File: config.mk
export PLATFORM = asap7
export DESIGN_NAME = down_counter_timer_flat
export DESIGN_NICKNAME = d
export VERILOG_FILES = /design/src/rtl/down_counter_timer_pkg.sv /design/src/rtl/down_counter_timer_if.sv /design/src/rtl/down_counter_timer_core.sv /design/src/rtl/down_counter_timer.sv /design/src/flat_wrapper.sv
export SDC_FILE = /design/constraint.sdc
export NUM_CORES = 1
export LEC_CHECK = 0
export BUFFER_PORTS_ARGS = -buffer_cell BUFx2_ASAP7_75t_R
export CAP_MARGIN = 0
export CORE_AREA = 1 1 5.1 5.3
export CORNER = TC
export DETAILED_ROUTE_END_ITERATION = 12
export DIE_AREA = 0 0 6.1 6.3
export PLACE_DENSITY = 0.79
export SKIP_CTS_REPAIR_TIMING = 1
export SLEW_MARGIN = 10
export SYNTH_ARGS = -nofsm -noshare
export SYNTH_HDL_FRONTEND = slang
export SYNTH_HIERARCHICAL = 1
export SYNTH_MINIMUM_KEEP_SIZE = 0
export SYNTH_SLANG_ARGS = --single-unit
File: constraint.sdc
# times in ps, capacitances in fF
create_clock -name CLK -period 320 [get_ports CLK]
set_input_delay 64 -clock CLK [delete_from_list [all_inputs] [get_ports CLK]]
set_output_delay 64 -clock CLK [all_outputs]
set_load 1 [all_outputs]
File: src/rtl/down_counter_timer_pkg.sv
// Shared state encoding and default width for the down counter / countdown timer.
package down_counter_pkg;
    localparam int DEFAULT_WIDTH = 4;

    typedef enum logic [1:0] {
        IDLE = 2'd0,
        RUN  = 2'd1,
        DONE = 2'd2
    } state_t;
endpackage

File: src/rtl/down_counter_timer_if.sv
// Control/status bundle of the down counter: Load/LoadVal/En/AutoReload in, Q/Zero/Borrow/Busy out.
interface down_counter_timer_if
    import down_counter_pkg::*;
#(
    parameter int WIDTH = DEFAULT_WIDTH
);
    logic             Load;
    logic [WIDTH-1:0] LoadVal;
    logic             En;
    logic             AutoReload;
    logic [WIDTH-1:0] Q;
    logic             Zero;
    logic             Borrow;
    logic             Busy;

    modport master (
        output Load, LoadVal, En, AutoReload,
        input  Q, Zero, Borrow, Busy
    );

    modport slave (
        input  Load, LoadVal, En, AutoReload,
        output Q, Zero, Borrow, Busy
    );
endinterface

File: src/rtl/down_counter_timer_core.sv
// WIDTH-bit count register: sync clear > load > decrement, with Q==1 / Q==0 compares.
// One cycle from any command to q_o; no backpressure.
module down_counter_core #(
    parameter int WIDTH = 4
) (
    input  logic             clk_i,
    input  logic             clr_i,
    input  logic             load_i,
    input  logic [WIDTH-1:0] load_val_i,
    input  logic             dec_i,
    output logic [WIDTH-1:0] q_o,
    output logic             is_one_o,
    output logic             is_zero_o
);
    logic [WIDTH-1:0] q_q;
    logic [WIDTH-1:0] q_d;

    always_comb begin
        q_d = q_q;
        if (clr_i) begin
            q_d = '0;
        end else if (load_i) begin
            q_d = load_val_i;
        end else if (dec_i) begin
            // Wraps naturally modulo 2^WIDTH, which the free-run mode relies on.
            q_d = q_q - WIDTH'(1);
        end
    end

    always_ff @(posedge clk_i) begin
        q_q <= q_d;
    end

    assign q_o       = q_q;
    assign is_one_o  = (q_q == WIDTH'(1));
    assign is_zero_o = (q_q == '0);
endmodule

File: src/rtl/down_counter_timer.sv
// Loadable down counter, one-shot or periodic, Borrow pulse at terminal count; DOWN_COUNTER_FREERUN_EN adds idle free-run.
// Load->Q 1 cycle, Borrow registered; no backpressure, En gates counting.
module down_counter_timer
    import down_counter_pkg::*;
#(
    parameter int WIDTH = DEFAULT_WIDTH
) (
    input  logic                 CLK,
    input  logic                 Reset,
    down_counter_timer_if.slave  bus
);
    state_t           state_q, state_d;
    logic [WIDTH-1:0] reload_q;
    logic             borrow_q, borrow_d;

    logic             run;
    logic             term;
    logic             core_clr;
    logic             core_load;
    logic             core_dec;
    logic [WIDTH-1:0] core_val;
    logic             is_one;
    logic             is_zero;

    assign run  = (state_q == RUN);
    // Terminal count only counts when Load does not pre-empt it.
    assign term = run && bus.En && is_one && !bus.Load;

    always_comb begin
        core_clr  = Reset || (term && !bus.AutoReload);
        core_load = bus.Load || (term && bus.AutoReload);
        core_val  = bus.Load ? bus.LoadVal : reload_q;
        core_dec  = run && bus.En && !is_one;
        borrow_d  = term;
`ifdef DOWN_COUNTER_FREERUN_EN
        if (!run && bus.En) begin
            core_dec = 1'b1;
            borrow_d = is_zero && !bus.Load;
        end
`endif
    end

    always_comb begin
        state_d = state_q;
        if (bus.Load) begin
            state_d = (bus.LoadVal != '0) ? RUN : IDLE;
        end else if (term && !bus.AutoReload) begin
            state_d = DONE;
        end
    end

    always_ff @(posedge CLK) begin
        if (Reset) begin
            state_q  <= IDLE;
            reload_q <= '0;
            borrow_q <= 1'b0;
        end else begin
            state_q  <= state_d;
            borrow_q <= borrow_d;
            if (bus.Load) begin
                reload_q <= bus.LoadVal;
            end
        end
    end

    down_counter_core #(.WIDTH(WIDTH)) u_core (
        .clk_i      (CLK),
        .clr_i      (core_clr),
        .load_i     (core_load),
        .load_val_i (core_val),
        .dec_i      (core_dec),
        .q_o        (bus.Q),
        .is_one_o   (is_one),
        .is_zero_o  (is_zero)
    );

    assign bus.Zero   = is_zero;
    assign bus.Borrow = borrow_q;
    assign bus.Busy   = run;
endmodule

File: src/flat_wrapper.sv
// flat-port wrapper written by rule: the top's interface ports become plain ports
module down_counter_timer_flat import down_counter_pkg::*;
#(
    parameter int WIDTH = DEFAULT_WIDTH
)
  (CLK, Reset, bus_Load, bus_LoadVal, bus_En, bus_AutoReload, bus_Q, bus_Zero, bus_Borrow, bus_Busy);
  down_counter_timer_if #(.WIDTH(WIDTH)) bus_i ();
  input  logic CLK;
  input  logic Reset;
  input wire logic [$bits(bus_i.Load)-1:0] bus_Load;
  input wire logic [$bits(bus_i.LoadVal)-1:0] bus_LoadVal;
  input wire logic [$bits(bus_i.En)-1:0] bus_En;
  input wire logic [$bits(bus_i.AutoReload)-1:0] bus_AutoReload;
  output wire logic [$bits(bus_i.Q)-1:0] bus_Q;
  output wire logic [$bits(bus_i.Zero)-1:0] bus_Zero;
  output wire logic [$bits(bus_i.Borrow)-1:0] bus_Borrow;
  output wire logic [$bits(bus_i.Busy)-1:0] bus_Busy;
  assign bus_i.Load = bus_Load;
  assign bus_i.LoadVal = bus_LoadVal;
  assign bus_i.En = bus_En;
  assign bus_i.AutoReload = bus_AutoReload;
  assign bus_Q = bus_i.Q;
  assign bus_Zero = bus_i.Zero;
  assign bus_Borrow = bus_i.Borrow;
  assign bus_Busy = bus_i.Busy;
  down_counter_timer #(.WIDTH(WIDTH)) u_core (.CLK(CLK), .Reset(Reset), .bus(bus_i));
endmodule
==> results.toml, run 1 <==
[drt]
wirelength_um = 139
drtIter0Drc = 13
wire_per_inst_um = 1.15
drc = 0
vias = 624
via_per_inst = 5.16
dr.pass1.iters = 2
ant_nets = 0

[synthesis]
ys_types = 20
yosysWarnings = 34
synth_top_area_share_pct = 39.9
ys_top_cells_by_area = "DFFHQNx1, AO21x1, INVx1"
syn_inst = 67
yosysTopAreaCell = "DFFHQNx1"
synth_area_um2 = 8.03
avgSynthCellArea_um2 = 0.120
synth.most_common_cell = "INVx1"
yosys_most_used_dff = "DFFHQNx1"
async_flop_share_pct = 0
syn-num-nets = 76
synth_seq_cells = 11
synthTopCellsByCount = "INVx1, DFFHQNx1, AO21x1"
synth_seq_area_share_pct = 39.9

[finish]
multi_input_area_um2 = 4.18
layout.area.seq_um2 = 3.21
n_antenna_cell = 0
drive_gt1_share_pct = 41.8
area_delta_synth_final_pct = 33.8
n_fill_cell = 110
finalNetCount = 101

[floorplanning]
dieWidth_um = 6.10
start_util_pct = 49.0
dieArea_um2 = 38.4
io_pins = 16
die_h_um = 6.30
fp-row-count = 15
coreArea_um2 = 16.4

[timing]
layout_min_cycle_time_ps = 309
rsz0062_at_grt = "no"
slew_viol_final = 0
skew_ps = 2.19
post-route-period-util_pct = 96.5
fmax_ghz = 3.24
hold_viol = 0
final.setup.tns_ps = 0
whs_ps = 36.8
max_slew_margin_pct = 87.8
tightestPinTransition_ps = 39.1
setup_viol = 0

[grt]
grt_pass1_vias = 649
grt_pass1_wl_um = 242
grt.overflow.total = 0
grt_max_degree = 13
grt_usage_pct = 4.93

[power]
peakVddDrop_mv = 2.19
leakage_uw = 0.00901
share_comb_of_total_power_pct = 23.0
clkPwrFrac_pct = 28.6
p_sw_share_pct = 26.4
power_density_mw_per_mm2 = 8550
p_int_uw = 67.7
p_seq_share_pct = 48.4
p_switching_uw = 24.2

[setup_path]
cpMostUsedCell = "INVx1"
crit_type = "flop to flop"
endpoint_kind = "flop"
cp-start-kind = "flop"
path_cells = "INVx1 > AND4x1 > INVx1 > OR5x1 > OR2x2 > NAND2x1 > INVx1 > OA211x2 > AO32x1"
worstPathMaxFanout = 4
critPathRequiredTime_ps = 356
cp_slowest_cell = "DFFHQNx1"
crit_family = "simple AND/OR/NAND/NOR gates"
worstPathArrival_ps = 345
crit_buf_inv = 3
max_stage_delay_ps = 56

[min_path]
hp-class = "primary input to flop"

[clocking]
clock_latency_ps = 40
clk_pin_slew_ps = 21
numCtsBuffers = 3
cts-root-buf = "BUFx2"
htreeDepth = 1
cts_tree = "done"
clockBufferDepth = 2
cts.sinks = 11

[placed_design]
hpwl_um = 113
portBuffers = 15
place_congestion = 0.486

[flow_run]
maxCapViolCount = 0

[run_status]
run_status = "finished clean"
[worst register-to-register path: cells and delay by family (launching register included)]
kind / cells / stage delay (ps)
AO/OA/AOI/OAI: 2 / 69
buffers and inverters: 3 / 44
flip-flops: 1 / 56
AND/OR/NAND/NOR: 4 / 137
[power groups by stage]
stage	Combinational [µW]	Sequential (µW)	Clock, µW
5_1_grt	22.3	44.5	27.6
6_report	21.2	44.5	26.3
2_1_floorplan	12.4	47.1	0
3_3_place_gp	21.0	46.0	0
4_1_cts	21.3	44.5	26.2
3_5_place_dp	21.2	46.1	0
[through the flow]
step	total power (µW)	setup slack (ps)	instances	utilization [%]	cell area [µm²]
after CTS	92.1	8.28	121	65.5	10.7
after floorplan	59.5	0.578	67	-	8.03
after global routing	94.4	1.11	121	65.5	10.7
final	91.9	11.1	121	65.5	10.7
after detailed placement	67.3	12.8	117	63.7	10.5
after global placement	67.0	16.4	117	63.7	10.5
[metal layers]
layer | vias to the layer above | track usage, % | wire length (µm)
M7 | - | 0 | 0
M6 | 0 | 0 | 0
M5 | 0 | 3.26 | 8
M4 | 11 | 2.87 | 15
M3 | 31 | 8.71 | 64
M2 | 315 | 9.67 | 50
M1 | 267 | - | -
[area by class of cell]
cell class,count,share of cell area [%]
clock buffers,4,2.71
inverters,13,5.29
multi-input cells,42,38.9
flip-flops and latches,11,29.9
well taps,30,8.14
repair buffers,21,15.1
[state kept, by name (all words and copies together) (netlist names)]
register           flops
u_core/reload_q        4
u_core/u_core/q_o      4
u_core/state_q         2
u_core/bus.Borrow      1
[cell families after synthesis]
kind of cell / Yosys count / synth area share [%]
AO/OA/AOI/OAI: 14 / 17.4
XOR/XNOR: 2 / 4.17
AND/OR/NAND/NOR: 26 / 30.5
flip-flops: 11 / 39.9
buffers and inverters: 14 / 7.99
[path summary, 6_finish.rpt]
| path | startpoint | cells after the start | endpoint | slack, ps |
|---|---|---|---|---|
| setup reg to reg | u_core/u_core/q_o[0] | 9 | u_core/u_core/q_o[2] | 11 |
| setup / recovery | u_core/u_core/q_o[0] | 9 | u_core/u_core/q_o[2] | 11 |
| hold / removal | Reset | 2 | u_core/state_q[1] | 37 |
| hold reg to reg | u_core/state_q[1] | 2 | u_core/state_q[1] | 71 |
[cell usage in the layout, fill, tap and decap left out, types with 3 or more instances in the layout]
cell type / Yosys / final
NAND2x1: 3 / 3
BUFx3: 0 / 6
OR2x2: 3 / 3
AO21x1: 8 / 8
AND2x2: 6 / 6
DFFHQNx1: 11 / 11
BUFx2: 1 / 19
NOR2x1: 6 / 6
INVx1: 13 / 13
(Power assumes the default switching activity.)
==> run 2, diff against run 1 <==
Clock period 320 ps to 296 ps, I/O delays scaled along.
==> run 2 against run 1 <==
Effect of this change:
- the run now ends with negative setup slack unresolved
- final cell count grew 3.3%
- first-iteration DRC count shrank 46%
- clock power grew 8.4%
- wire length grew 6.5%
- die area is the same
- core utilization grew 2.1 points
- register-to-register slack lost 13 ps
- non-clock buffer count grew 4
- maximum frequency grew 3.6%
- count of clock-buffer cells in the layout is the same
- sequential share of layout area shrank 0.94 points
- critical endpoint unchanged
- largest power group unchanged
==> results.toml, run 2 (same netlist as run 1, synthesis figures left out) <==
[clocking]
clockBufferDepth = 2
clock_latency_ps = 40
htreeDepth = 1
cts_tree = "done"
cts-root-buf = "BUFx2"
clk_pin_slew_ps = 21
numCtsBuffers = 3
cts.sinks = 11

[setup_path]
cp-start-kind = "flop"
crit_type = "flop to flop"
worstPathArrival_ps = 335
critPathRequiredTime_ps = 333
worstPathMaxFanout = 3
endpoint_kind = "flop"

[floorplanning]
dieWidth_um = 6.10
start_util_pct = 49.0
dieArea_um2 = 38.4
coreArea_um2 = 16.4
die_h_um = 6.30
io_pins = 16
fp-row-count = 15

[timing]
layout_min_cycle_time_ps = 298
setup_viol = 1
max_slew_margin_pct = 87.7
hold_viol = 0
skew_ps = 2.12
post-route-period-util_pct = 101
fmax_ghz = 3.35
final.setup.tns_ps = -2.14
slew_viol_final = 0
timing.final.ws_setup_ps = -2.14
tightestPinTransition_ps = 39.3
rsz0062_at_grt = "yes"

[drt]
ant_nets = 0
via_per_inst = 5.26
dr.pass1.iters = 2
wirelength_um = 148
vias = 657
wire_per_inst_um = 1.18
drc = 0
drtIter0Drc = 7

[power]
power_density_mw_per_mm2 = 9050
peakVddDrop_mv = 2.24
leakage_uw = 0.00969

[grt]
use_m4_pct = 3.33
use_m3_pct = 9.28
grt.overflow.total = 0
m2_usage_pct = 9.84
grt_pass1_vias = 673
grt_max_degree = 13
grt_pass1_wl_um = 252
grt_usage_pct = 5.19
top_usage_layer = "M2"

[finish]
layout.area.seq_um2 = 3.21
stdcell_count = 125
n_antenna_cell = 0
layout.cells.most_common = "BUFx2"
utilization_pct = 67.6
layout_common_cells = "BUFx2, INVx1, DFFHQNx1, BUFx3, AO21x1"
n_fill_cell = 86
multi_input_area_um2 = 4.18
drive_gt1_share_pct = 44.2
area_delta_synth_final_pct = 38.1
final_area_um2 = 11.1
finalNetCount = 105

[run_status]
run_status = "finished with violations"
violations = "negative setup slack"

[placed_design]
portBuffers = 15
hpwl_um = 115
placed_cells = 118
place_congestion = 0.492
postPlaceCellArea_um2 = 10.5

[min_path]
hp-class = "primary input to flop"

[flow_run]
maxCapViolCount = 0
## run 2: cell count changes in the layout (fill, tap and decap cells not counted)
cell | previous run | this run
BUFx3 | 6 | 10
## run 2: path summary, 6_finish.rpt
path,from,end,slack [ps],cells after the start
worst max-delay path,u_core/u_core/q_o[0],u_core/u_core/q_o[2],-2,9
worst min-delay path,Reset,u_core/state_q[1],33,2
worst max register to register,u_core/u_core/q_o[0],u_core/u_core/q_o[2],-2,9
worst min register to register,u_core/state_q[1],u_core/state_q[1],69,2
## run 2: power by group
part	switching [µW]	leakage (µW)	internal, µW
clock network	14.8	0.000273	13.7
registers	1.37	0.00247	46.7
logic	10.4	0.00695	13.4
## run 2: metrics by stage
step                      hold slack (ps)  power, µW  setup WS [ps]
after floorplan                      53.9       64.3          -20.3
after global placement               69.8       72.9           4.02
after detailed placement             69.2       73.0          0.673
after CTS                            33.3        100          -4.85
after global routing                 32.3        104          -12.0
final                                33.4        100          -2.14
## run 2: routing by layer
layer  share of wire, %  up-vias  wire length, µm
M1                    -      274                -
M2                   36      335               53
M3                   46       36               68
M4                   11       12               16
M5                  6.1        0                9
M6                    0        0                0
M7                    0        -                0
## run 2: cell type report
cell class,instances,share of cell area [%]
Multi-Input combinational cell,42,37.7
Sequential cell,11,28.9
Clock buffer,4,2.63
Inverter,13,5.12
Tap cell,30,7.88
Timing Repair Buffer,25,17.7
## run 2: critical path: stages (launching register included)
cell,delay [ps]
DFFHQNx1,55
INVx1,15
AND4x1,31
INVx1,11
OR5x1,54
OR2x2,32
NAND2x1,17
INVx1,14
OA211x2,36
AO32x1,30
